===== src/rtl/bloco_controle_if.sv =====
// Control bundle between bloco_controle (master) and the polynomial datapath (slave).
// Carries the start request, every datapath control line and the status outputs.
interface bloco_controle_if;
    logic       start;
    logic       LX;
    logic       LH;
    logic       LS;
    logic [1:0] M0;
    logic [1:0] M1;
    logic [1:0] M2;
    logic       H;
    logic       busy;
    logic       done;
    logic [7:0] ops_count;

    modport master (
        input  start,
        output LX, LH, LS, M0, M1, M2, H, busy, done, ops_count
    );

    modport slave (
        output start,
        input  LX, LH, LS, M0, M1, M2, H, busy, done, ops_count
    );
endinterface


===== src/rtl/bloco_controle.sv =====
// Moore FSM sequencing the datapath through resultado = (A*K + B)*K + C.
// Optional BLOCO_CONTROLE_DONE_HOLD_EN: DONE is held until the next start request.
module bloco_controle (
    input  logic               clk,
    input  logic               rst,
    bloco_controle_if.master   ctl,
    output logic [2:0]         state_o
);
    localparam logic [2:0] S_IDLE  = 3'd0;
    localparam logic [2:0] S_LOAD  = 3'd1;
    localparam logic [2:0] S_MUL_A = 3'd2;
    localparam logic [2:0] S_ADD_B = 3'd3;
    localparam logic [2:0] S_MUL_X = 3'd4;
    localparam logic [2:0] S_ADD_C = 3'd5;
    localparam logic [2:0] S_DONE  = 3'd6;

    logic [2:0] state_q, state_d;
    logic [7:0] ops_q, ops_d;

    // start is only looked at in IDLE (and in DONE when the hold option is built in).
    always_comb begin
        state_d = state_q;
        case (state_q)
            S_IDLE:  if (ctl.start) state_d = S_LOAD;
            S_LOAD:  state_d = S_MUL_A;
            S_MUL_A: state_d = S_ADD_B;
            S_ADD_B: state_d = S_MUL_X;
            S_MUL_X: state_d = S_ADD_C;
            S_ADD_C: state_d = S_DONE;
`ifdef BLOCO_CONTROLE_DONE_HOLD_EN
            S_DONE:  if (ctl.start) state_d = S_LOAD;
`else
            S_DONE:  state_d = S_IDLE;
`endif
            default: state_d = S_IDLE;
        endcase
    end

    // Only the ADD_C -> DONE edge counts, so a held DONE is counted once.
    always_comb begin
        ops_d = ops_q;
        if (state_q == S_ADD_C) ops_d = ops_q + 8'd1;
    end

    always_ff @(posedge clk or posedge rst) begin
        if (rst) begin
            state_q <= S_IDLE;
            ops_q   <= 8'd0;
        end else begin
            state_q <= state_d;
            ops_q   <= ops_d;
        end
    end

    always_comb begin
        ctl.LX   = 1'b0;
        ctl.LH   = 1'b0;
        ctl.LS   = 1'b0;
        ctl.M0   = 2'b00;
        ctl.M1   = 2'b00;
        ctl.M2   = 2'b00;
        ctl.H    = 1'b0;
        ctl.busy = 1'b0;
        ctl.done = 1'b0;
        case (state_q)
            S_LOAD: begin
                ctl.LX   = 1'b1;
                ctl.busy = 1'b1;
            end
            S_MUL_A: begin
                ctl.M0   = 2'b01;
                ctl.M2   = 2'b01;
                ctl.M1   = 2'b01;
                ctl.H    = 1'b1;
                ctl.LH   = 1'b1;
                ctl.busy = 1'b1;
            end
            S_ADD_B: begin
                ctl.M0   = 2'b10;
                ctl.M2   = 2'b11;
                ctl.LH   = 1'b1;
                ctl.busy = 1'b1;
            end
            S_MUL_X: begin
                ctl.M2   = 2'b11;
                ctl.M1   = 2'b01;
                ctl.H    = 1'b1;
                ctl.LH   = 1'b1;
                ctl.busy = 1'b1;
            end
            S_ADD_C: begin
                ctl.M0   = 2'b11;
                ctl.M2   = 2'b11;
                ctl.LS   = 1'b1;
                ctl.busy = 1'b1;
            end
            S_DONE:  ctl.done = 1'b1;
            default: ;
        endcase
    end

    assign ctl.ops_count = ops_q;
    assign state_o       = state_q;
endmodule


===== src/flat_wrapper.sv =====
// flat-port wrapper written by rule: the top's interface ports become plain ports
module bloco_controle_flat 
  (clk, rst, state_o, ctl_start, ctl_LX, ctl_LH, ctl_LS, ctl_M0, ctl_M1, ctl_M2, ctl_H, ctl_busy, ctl_done, ctl_ops_count);
  bloco_controle_if ctl_i ();
  input  logic clk;
  input  logic rst;
  output logic [2:0] state_o;
  input wire logic [$bits(ctl_i.start)-1:0] ctl_start;
  output wire logic [$bits(ctl_i.LX)-1:0] ctl_LX;
  output wire logic [$bits(ctl_i.LH)-1:0] ctl_LH;
  output wire logic [$bits(ctl_i.LS)-1:0] ctl_LS;
  output wire logic [$bits(ctl_i.M0)-1:0] ctl_M0;
  output wire logic [$bits(ctl_i.M1)-1:0] ctl_M1;
  output wire logic [$bits(ctl_i.M2)-1:0] ctl_M2;
  output wire logic [$bits(ctl_i.H)-1:0] ctl_H;
  output wire logic [$bits(ctl_i.busy)-1:0] ctl_busy;
  output wire logic [$bits(ctl_i.done)-1:0] ctl_done;
  output wire logic [$bits(ctl_i.ops_count)-1:0] ctl_ops_count;
  assign ctl_i.start = ctl_start;
  assign ctl_LX = ctl_i.LX;
  assign ctl_LH = ctl_i.LH;
  assign ctl_LS = ctl_i.LS;
  assign ctl_M0 = ctl_i.M0;
  assign ctl_M1 = ctl_i.M1;
  assign ctl_M2 = ctl_i.M2;
  assign ctl_H = ctl_i.H;
  assign ctl_busy = ctl_i.busy;
  assign ctl_done = ctl_i.done;
  assign ctl_ops_count = ctl_i.ops_count;
  bloco_controle u_core (.clk(clk), .rst(rst), .ctl(ctl_i), .state_o(state_o));
endmodule

===== config.mk =====
export PLATFORM = ihp-sg13g2
export DESIGN_NAME = bloco_controle_flat
export DESIGN_NICKNAME = d
export VERILOG_FILES = /design/src/rtl/bloco_controle_if.sv /design/src/rtl/bloco_controle.sv /design/src/flat_wrapper.sv
export SDC_FILE = /design/constraint.sdc
export NUM_CORES = 1
export LEC_CHECK = 0
export BUFFER_PORTS_ARGS = -buffer_cell sg13g2_buf_2
export CORE_MARGIN = 25
export CORE_UTILIZATION = 27
export DETAILED_ROUTE_END_ITERATION = 8
export PLACE_DENSITY = 0.47
export SLEW_MARGIN = 20
export SYNTH_ARGS = -nofsm -noshare
export SYNTH_HDL_FRONTEND = slang
export SYNTH_SLANG_ARGS = --single-unit

===== constraint.sdc =====
create_clock -name clk -period 2.31 [get_ports clk]
set_input_delay 0.1155 -clock clk [delete_from_list [all_inputs] [get_ports clk]]
set_output_delay 0.1155 -clock clk [all_outputs]
set_load 0.01 [all_outputs]

==> metrics.md, run 1 <==
| Metric | Value |
|---|---|
| Worst-case clock skew | 0.00415 ns |
| Ranking of synthesized cells by area | dfrbpq_1 (49%), nor4_2 (7.9%), xnor2_1 (5.3%) |
| Max Slew Vio Count | 0 |
| Tap cells | 0 |
| DR vias | 449 |
| VDD IR max | 2.77 mV |
| Vias in the first global route | 509 |
| Max-fanout violation count | 0 |
| Post-layout instance area | 1310 µm² |
| Placed wire-length estimate | 1800 µm |
| FF+latch count, synth | 11 |
| Core ar. | 3830 µm² |
| Clk sinks | 11 |
| Post-synth top cells | dfrbpq_1 (11), inv_1 (8), o21ai_1 (5) |
| Syn Inst Count | 63 |
| Gp weighted congestion | 0.530 |
| Top cell type's share of synthesized area | 48.8% |
| Clock Path Buffers | 2 |
| Drt pass-1 iters | 2 |
| Die extent in y | 114 µm |
| Area grow syn2layout | 18.4% |
| WL per Instance | 24.0 µm |
| Pwr/cell area | 574 nW/µm² |
| Final period util | 49.1% |
| Register area share after synthesis | 48.8% |
| Die width | 114 µm |
| Pin slew with the least headroom to its limit | 0.228 ns |
| Lkg Pwr | 0.160 µW |
| Core Rows | 16 |
| Synth Area per Inst | 17.5 µm² |
| Critical path class | reg2out |
| DRT iter0 DRCs | 22 |
| CTS Hold Bufs | 0 |
| Post-CTS setup buffers | 0 |
| Synth Flop Type | dfrbpq_1 |
| Global route overflow | 0 |
| Min Tclk post-route | 1.13 ns |
| Drt total wl | 2160 µm |
| Routed vias/inst | 4.99 |
| I/O pins | 26 |
| Worst hold path class | in2reg |
| First-pass GRT wire length | 3360 µm |
| Initial Util | 28.8% |
| Syn. warnings | 1 |
| # setup viols final | 0 |
| Status | finished clean |
| Total GRT Usage | 2.46% |
| Worst EP required | 2.19 ns |
| Largest net degree at the start of global routing | 9 |
| Seq. cell area | 539 µm² |
| Initial antenna violation count | 0 |
| Clock tree from TritonCTS | built |
| Critical Path Source Type | flop |
| Post-CTS Resized | 0 |
| Antenna Nets Post-Route | 0 |
| Num CTS Buffers | 3 |
| Multi-input logic area | 432 µm² |
| Die Area | 13000 µm² |
| Mapped Area | 1100 µm² |
| Cell Area, Placed | 1280 µm² |
| Worst-path clk slew | 0.06 ns |
| Nets | 94 |
| Total power | 751 µW |
| Layout cell share with drive strength beyond 1 | 34.4% |
| # diodes | 0 |
| Final Util | 34.1% |
| RSZ-0062 raised after global routing | no |
| Hold Vio Cnt, Final | 0 |
| Layout fillers | 267 |
| CP endpoint kind | primary output |
| CTS Root Cell | buf_2 |
| Clock latency on the worst-skew pair | 0.16 ns |
| Net Count, Synth | 66 |
| CTS H-tree depth | 1 |
| Area leader, netlist | dfrbpq_1 |
| Max_cap viols | 0 |
| CP max FO | 8 |
| Fmax achieved | 881 MHz |
| WP data arrival | 1.02 ns |
| Yosys cell types | 20 |
| Worst slew margin | 90.9% |
| Port Buffers | 24 |
| Most common cell in the synthesized netlist | dfrbpq_1 |
| Setup TNS | 0 ns |
| Remaining routing DRC violations | 0 |
[critical path: stages (launching register included)]
cell and delay [ns]:
dfrbpq_1 0.20, buf_1 0.16, nand2b_1 0.19, nand2b_1 0.10, and2_1 0.12, buf_2 0.09
[metal layers]
layer,track usage (%),vias up,wire (µm),share of wire [%]
Metal1,-,261,-,-
Metal2,5.42,188,1110,51
Metal3,4.49,0,1050,49
Metal4,0,0,0,0
Metal5,0,-,0,0
[area by class of cell]
class | instances | share of cell area [%]
sequential | 11 | 41.2
multi-input combinational | 37 | 33.0
timing repair buffer | 29 | 19.4
inverter | 8 | 3.33
clock buffer | 3 | 2.08
tie | 1 | 0.555
clock inverter | 1 | 0.416
[cells by family (layout without fill, tap and decap cells)]
logic type,Yosys count,count (layout),synth area share [%]
flip-flops,11,11,48.8
AND/OR/NAND/NOR,22,22,22.8
AO/OA/AOI/OAI,7,7,5.75
other,1,1,0.657
buffers and inverters,14,41,11.5
XOR/XNOR,8,8,10.5
[worst paths after layout]
| kind | cells past startpoint | startpoint | to | slack [ns] |
|---|---|---|---|---|
| max in group asynchronous | 3 | rst | u_core.ctl.ops_count[1]$_DFFE_PP0P_ | 1.80 |
| worst max-delay path | 5 | u_core.state_o[1]$_DFFE_PP0P_ | ctl_M1[0] | 1.18 |
| worst min-delay path | 3 | ctl_start | u_core.state_o[0]$_DFFE_PP0P_ | 0.13 |
| min in group asynchronous | 2 | rst | u_core.ctl.ops_count[5]$_DFFE_PP0P_ | 0.27 |
| worst max register to register | 4 | u_core.state_o[0]$_DFFE_PP0P_ | u_core.ctl.ops_count[7]$_DFFE_PP0P_ | 1.36 |
| worst min register to register | 1 | u_core.ctl.ops_count[7]$_DFFE_PP0P_ | u_core.ctl.ops_count[7]$_DFFE_PP0P_ | 0.28 |
[report_power, final]
group          switching [µW]  internal, µW  total (µW)
clock network            38.2          27.2        65.6
logic                     185           141         326
registers                25.0           334         359
[cell usage in the layout, fill, tap and decap left out, drive strengths merged]
cell and n:
xor2 4, xnor2 4, dfrbpq 11, and2 2, and3 1, nor2b 2, nor4 4, nand3b 1
tielo 1, buf 32, nor3 4, a21oi 2, inv 9, nand2 2, nand4 1, nand2b 3
o21ai 5, nor2 2
[per-stage QoR]
step                cells  worst slack [ns]  hold WS (ns)
floorplan              63              1.44         0.238
CTS                    90              1.16         0.128
detailed placement     86              1.35         0.269
global placement       86              1.38         0.268
global route           90              1.03         0.139
finish                 90              1.18         0.133
[sequential cells by signal (all words and copies together) (netlist names)]
signal and cells:
u_core.state_o 3, u_core.ctl.ops_count 8
No activity file was read; power rests on OpenSTA's default activity.
==> run 2: changes to the inputs <==
ABC_AREA = 1   (was not set)
CORE_AREA = 25 25 88 91   (was not set)
CORE_MARGIN = not set   (was 25)
CORE_UTILIZATION = not set   (was 27)
DIE_AREA = 0 0 113 116   (was not set)
clock period = 1.1 ns   (was 2.31 ns; I/O delays follow)
==> run 2 against run 1 <==
  * Combinational power rose by 96%
  * Die area rose by 0.91%
  * Global-route usage rose by 0.11 points
  * Utilization fell by 1.6 points
  * Sequential cell count did not move
  * Non-clock buffer count did not move
  * Sequential power rose by 120%
  * Design area fell by 0.42%
  * Critical endpoint is now ctl_M2[0]
  * Largest power group unchanged
==> metrics.md, run 2 <==
| Metric | Value |
|---|---|
| Largest register FFs | 8 (unchanged) |
| Die Area | 13100 µm² (+0.91%) |
| Core ar. | 4010 µm² (+4.6%) |
| # placed instances | 91 (+5.8%) |
| Routed vias/inst | 5.03 (+0.84%) |
| Critical Path Source Type | flop |
| Total GRT Usage | 2.57% (+0.11 points) |
| Most frequent cells in the layout | buf_2 (27), nand2_1 (14), inv_1 (10), dfrbpq_1 (10), nand3_1 (7) |
| Ranking of synthesized cells by area | dfrbpq_1 (52%), nand2_1 (9.8%), nand3_1 (6.2%) |
| Pwr/cell area | 1210 nW/µm² (+110%) |
| Register area share after synthesis | 52.2% (+3.4 points) |
| Placed wire-length estimate | 1870 µm (+3.8%) |
| Syn Inst Count | 68 (+7.9%) |
| Fmax achieved | 1010 MHz |
| Layout fillers | 284 (+6.4%) |
| Worst EP required | 1.04 ns (-1.15 ns) |
| Yosys cell types | 20 (unchanged) |
| Synth Flop Type | dfrbpq_1 |
| Total power | 1580 µW (+110%) |
| Metal3 wire len | 833 µm (-21%) |
| Drt total wl | 2260 µm (+4.6%) |
| Core Rows | 17 (+1) |
| First-pass GRT wire length | 3510 µm (+4.3%) |
| Die extent in y | 116 µm (+1.8%) |
| Initial antenna violation count | 0 (unchanged) |
| CP max FO | 7 (-1) |
| RSZ-0062 raised after global routing | no |
| Clk sinks | 11 (unchanged) |
| Syn. warnings | 1 (unchanged) |
| Largest net degree at the start of global routing | 8 (-1) |
| Mapped Area | 1030 µm² (-6.6%) |
| Antenna Nets Post-Route | 0 (unchanged) |
| Die width | 113 µm (-0.85%) |
| DRT iter0 DRCs | 27 (+23%) |
| Drt pass-1 iters | 4 (+2) |
| Initial Util | 25.7% (-3.1 points) |
| Num CTS Buffers | 3 (unchanged) |
| Layout cell share with drive strength beyond 1 | 35.7% (+1.3 points) |
| Area leader, netlist | dfrbpq_1 |
| Multiplexer share of the synthesized area | 0% (unchanged) |
| Final period util | 89.9% |
| Metal2 wire length | 1410 µm (+27%) |
| Synth Area per Inst | 15.2 µm² (-13%) |
| Compound-Gate Fraction of Synth Area | 1.76% (-4.0 points) |
| Commonest non-fill, non-tap cell in the layout | buf_2 |
| CTS Root Cell | buf_2 |
| Max-fanout violation count | 0 (unchanged) |
| Worst r2r src | u_core.state_o[1]$_DFFE_PP0P_ |
| I/O pins | 26 (unchanged) |
| Clock tree from TritonCTS | built |
| CTS Hold Bufs | 0 (unchanged) |
| Crit path launch | u_core.state_o[2]$_DFFE_PP0P_ |
| CTS H-tree depth | 1 (unchanged) |
| Global route overflow | 0 (unchanged) |
| Pin slew with the least headroom to its limit | 0.187 ns (-0.0406 ns) |
| FF+latch count, synth | 11 (unchanged) |
| Net Count, Synth | 71 (+7.6%) |
| Xor/xnor share of the synthesized area | 7.03% (-3.5 points) |
| Clock Path Buffers | 2 (unchanged) |
| Worst hold path class | in2reg |
| Remaining routing DRC violations | 0 (unchanged) |
| Worst-case clock skew | 0.00420 ns (+0.0000492 ns) |
| Non-Filler Instances | 98 (+8.9%) |
| # diodes | 0 (unchanged) |
| Min Tclk post-route | 0.989 ns |
| Tap cells | 0 (unchanged) |
| Status | finished clean |
| Worst slew margin | 92.5% (+1.6 points) |
| Post-synth top cells | nand2_1 (14), dfrbpq_1 (11), inv_1 (9), nand3_1 (7), nor2_1 (4) |
| Simple logic cell fraction of the synthesized area | 30.4% (+7.6 points) |
| VDD IR max | 6.65 mV (+140%) |
| Hold Vio Cnt, Final | 0 (unchanged) |
| HP Start | ctl_start |
| DR WL Metal4 | 14 µm (+14 µm) |
| WL per Instance | 23.1 µm (-3.9%) |
| Area grow syn2layout | 26.2% |
| Critical path class | reg2out |
| WP data arrival | 0.93 ns (-0.09 ns) |
| Most common cell in the synthesized netlist | nand2_1 |
| Vias in the first global route | 531 (+4.3%) |
| Max Slew Vio Count | 0 (unchanged) |
| Main combinational cell family by area after synthesis | simple AND/OR/NAND/NOR gates |
| Gp weighted congestion | 0.471 (-11%) |
| Setup TNS | 0 ns (unchanged) |
| DR vias | 493 (+9.8%) |
| Post-layout instance area | 1300 µm² (-0.42%) |
| Cell Area, Placed | 1240 µm² (-2.6%) |
| Nets | 102 (+8.5%) |
| # setup viols final | 0 (unchanged) |
| Port Buffers | 24 (unchanged) |
| Lkg Pwr | 0.172 µW (+7.0%) |
| CP endpoint kind | primary output |
| Top cell type's share of synthesized area | 52.2% (+3.4 points) |
| Clock latency on the worst-skew pair | 0.16 ns (about the same) |
| Max_cap viols | 0 (unchanged) |
| Worst-path clk slew | 0.06 ns (about the same) |
==> run 2: changes by cell type in the layout (fill, tap and decap cells not counted), sizes merged, moves of 3 or more <==
cell	delta
nand2	+14
nand3	+7
nor2	+3
nor4	-4
o21ai	-4
==> run 2: critical path, cell delays in order (launching register included) <==
cell and delay (ns):
dfrbpq_1 0.26, nand3_1 0.16, buf_1 0.14, nand2_1 0.06, nand2b_1 0.08, buf_2 0.08
==> run 2: repair_timing <==
item / 4_1_cts / 5_1_grt
setup buffers: 0 / 3
resized for setup: 0 / 2
endpoints found under the setup margin: 0 / 5
==> run 2: cell type report <==
cell class              count  area (µm²)  area share (%)
clock inverters             1        5.44           0.418
tie cells                   1        7.26           0.557
repair buffers             29         254            19.5
flip-flops and latches     11         541            41.5
inverters                  10        59.9            4.60
multi-input cells          43         408            31.3
clock buffers               3        27.2            2.09
==> run 2: final timing paths <==
check,to,slack (ns),depth (start not counted)
worst max-delay path,ctl_M2[0],0.11,5
min in group asynchronous,u_core.ctl.ops_count[0]$_DFFE_PP0P_,0.24,2
worst max register to register,u_core.ctl.ops_count[7]$_DFFE_PP0P_,0.19,7
worst min register to register,u_core.ctl.ops_count[3]$_DFFE_PP0P_,0.30,1
max in group asynchronous,u_core.ctl.ops_count[5]$_DFFE_PP0P_,0.65,3
worst min-delay path,u_core.state_o[0]$_DFFE_PP0P_,0.11,3
==> run 2: metal layers <==
layer | track usage [%] | up-vias | part of all wire, %
Metal5 | 0 | - | 0
Metal4 | 0 | 0 | 0.62
Metal3 | 3.67 | 3 | 37
Metal2 | 6.93 | 213 | 63
Metal1 | - | 277 | -
==> run 2: cells by family after synthesis <==
family	Yosys count
compound gates	2
xor+xnor	5
buf+inv	13
flops	11
other cells	1
simple gates	36
==> run 2: report_power, final <==
group          switching [µW]  internal [µW]
Clock                    79.0           57.1
Sequential               94.2            706
Combinational             349            291
Total                     522           1050
==> run 2: through the flow <==
step	setup slack [ns]	hold slack, ns	util [%]
after detailed placement	0.181	0.261	31.0
after global placement	0.195	0.256	31.0
after floorplan	0.205	0.183	-
after CTS	0.0798	0.0962	31.8
after global routing	0.0136	0.0913	32.5
final	0.111	0.111	32.5
==> run 3: changes to the inputs <==
MAX_ROUTING_LAYER = Metal4   (was not set)
==> run 3 against run 2 <==
  * Power barely moved
  * Combinational power barely moved
  * Cell count did not move
  * Setup slack improved by 0.0014 ns
  * Die area did not move
  * Global-route usage rose by 0.96 points
  * Largest cell class unchanged
  * Largest power group unchanged
==> metrics.md, run 3 (same netlist as run 2, synthesis figures left out) <==
| Metric | Value |
|---|---|
| Status | finished clean |
| Remaining routing DRC violations | 0 (unchanged) |
| Max Slew Vio Count | 0 (unchanged) |
| Commonest non-fill, non-tap cell in the layout | buf_2 |
| Layout fillers | 284 (unchanged) |
| Layout cell share with drive strength beyond 1 | 35.7% (unchanged) |
| DR vias | 494 (+0.20%) |
| Clock latency on the worst-skew pair | 0.16 ns (about the same) |
| CTS H-tree depth | 1 (unchanged) |
| Metal3 wire len | 825 µm (-0.96%) |
| DR WL Metal4 | 13 µm (-7.1%) |
| Initial antenna violation count | 0 (unchanged) |
| Port Buffers | 24 (unchanged) |
| Pin slew with the least headroom to its limit | 0.187 ns (-0.00000644 ns) |
| I/O pins | 26 (unchanged) |
| Largest net degree at the start of global routing | 8 (unchanged) |
| Buf+Inv Stages, Crit Path | 2 (unchanged) |
| Clk sinks | 11 (unchanged) |
| Routed vias/inst | 5.04 (+0.20%) |
| Worst slew margin | 92.5% (about the same) |
| Most frequent cells in the layout | buf_2 (27), nand2_1 (14), inv_1 (10), dfrbpq_1 (10), nand3_1 (7) |
| Core Rows | 17 (unchanged) |
| Critical path class | reg2out |
| Worst EP required | 1.04 ns (about the same) |
| # diodes | 0 (unchanged) |
| WP data arrival | 0.93 ns (about the same) |
| Nets | 102 (unchanged) |
| Gp weighted congestion | 0.582 (+23%) |
| Worst hold path class | in2reg |
| Worst path cell trace | nand3_1 > buf_1 > nand2_1 > nand2b_1 > buf_2 |
| Clock tree from TritonCTS | built |
| CP endpoint kind | primary output |
| Seq. cell area | 541 µm² (unchanged) |
| Max incr delay on CP | 0.26 ns (about the same) |
| VDD IR max | 6.68 mV (+0.38%) |
| Multi-input logic area | 408 µm² (unchanged) |
| CTS Root Cell | buf_2 |
| Drt total wl | 2260 µm (-0.22%) |
| Antenna Nets Post-Route | 0 (unchanged) |
| # setup viols final | 0 (unchanged) |
| Hold Vio Cnt, Final | 0 (unchanged) |
| Global route overflow | 0 (unchanged) |
| First-pass GRT wire length | 3480 µm (-0.63%) |
| Die Area | 13100 µm² (unchanged) |
| WL per Instance | 23.0 µm (-0.22%) |
| Drt pass-1 iters | 4 (unchanged) |
| Lkg Pwr | 0.172 µW (unchanged) |
| Min Tclk post-route | 0.988 ns (-0.00135 ns) |
| CP top delay family | simple AND/OR/NAND/NOR gates |
| Metal2 wire length | 1420 µm (+0.28%) |
| Vias in the first global route | 539 (+1.5%) |
| Final period util | 89.8% (-0.12 points) |
| Fmax achieved | 1010 MHz (+0.14%) |
| Post-layout instance area | 1300 µm² (unchanged) |
| RSZ-0062 raised after global routing | no |
| Tap cells | 0 (unchanged) |
| Setup TNS | 0 ns (unchanged) |
| Pwr/cell area | 1210 nW/µm² (about the same) |
| Die width | 113 µm (unchanged) |
| Worst-path clk slew | 0.06 ns (about the same) |
| CP max FO | 7 (unchanged) |
| Max-fanout violation count | 0 (unchanged) |
| Total GRT Usage | 3.53% (+0.96 points) |
| Num CTS Buffers | 3 (unchanged) |
| Worst-case clock skew | 0.00374 ns (-0.000456 ns) |
| Placed wire-length estimate | 1870 µm (unchanged) |
| Initial Util | 25.7% (unchanged) |
| Area grow syn2layout | 26.2% (unchanged) |
| Max_cap viols | 0 (unchanged) |
| CP max stage cell | dfrbpq_1 |
| Cell Area, Placed | 1240 µm² (unchanged) |
| DRT iter0 DRCs | 26 (-3.7%) |
| Critical Path Source Type | flop |
| Clock Path Buffers | 2 (unchanged) |
| Largest register FFs | 8 (unchanged) |
| Core ar. | 4010 µm² (unchanged) |
| Die extent in y | 116 µm (unchanged) |
## run 3: where the power goes
group | switching [µW] | internal [µW]
combinational | 349 | 291
sequential | 93.6 | 706
clock | 79.2 | 57.2
total | 522 | 1050
## run 3: final timing paths
| kind | end | start | cells after the start | slack, ns |
|---|---|---|---|---|
| worst min register to register | u_core.ctl.ops_count[3]$_DFFE_PP0P_ | u_core.ctl.ops_count[3]$_DFFE_PP0P_ | 1 | 0.30 |
| worst min-delay path | u_core.state_o[0]$_DFFE_PP0P_ | ctl_start | 3 | 0.11 |
| worst max-delay path | ctl_M2[0] | u_core.state_o[2]$_DFFE_PP0P_ | 5 | 0.11 |
| max in group asynchronous | u_core.ctl.ops_count[5]$_DFFE_PP0P_ | rst | 3 | 0.66 |
| worst max register to register | u_core.ctl.ops_count[7]$_DFFE_PP0P_ | u_core.state_o[1]$_DFFE_PP0P_ | 7 | 0.19 |
| min in group asynchronous | u_core.ctl.ops_count[0]$_DFFE_PP0P_ | rst | 2 | 0.24 |
## run 3: area by class of cell
cell class              count  share of cell area (%)
clock buffers               3                    2.09
clock inverters             1                   0.418
inverters                  10                    4.60
multi-input cells          43                    31.3
flip-flops and latches     11                    41.5
tie cells                   1                   0.557
repair buffers             29                    19.5
## run 3: worst reg2reg max path: cells and delay by family, from the launching register on
kind / cells / stage delay [ns]
and+or+nand+nor: 6 / 0.51
DFF: 1 / 0.24
buffers and inverters: 1 / 0.05
## run 3: layer usage
layer	GRT usage (%)	vias to the layer above	part of all wire [%]
Metal2	6.86	212	63
Metal1	-	277	-
Metal3	3.70	5	37
Metal5	-	-	0
Metal4	0	0	0.58
## run 3: repair_timing
item	CTS	global route
setup endpoints to repair	0	5
gates resized for setup	0	2
hold buffers	0	0
setup buffers	0	3
## run 3: stage by stage
step           cells  setup slack [ns]  total power, µW  utilization (%)  hold WS (ns)
4_1_cts           95            0.0798             1580             31.8        0.0962
3_5_place_dp      91             0.181             1440             31.0         0.261
6_report          98             0.112             1580             32.5         0.109
2_1_floorplan     68             0.205             1120                -         0.183
3_3_place_gp      91             0.195             1440             31.0         0.256
5_1_grt           98            0.0138             1700             32.5        0.0935
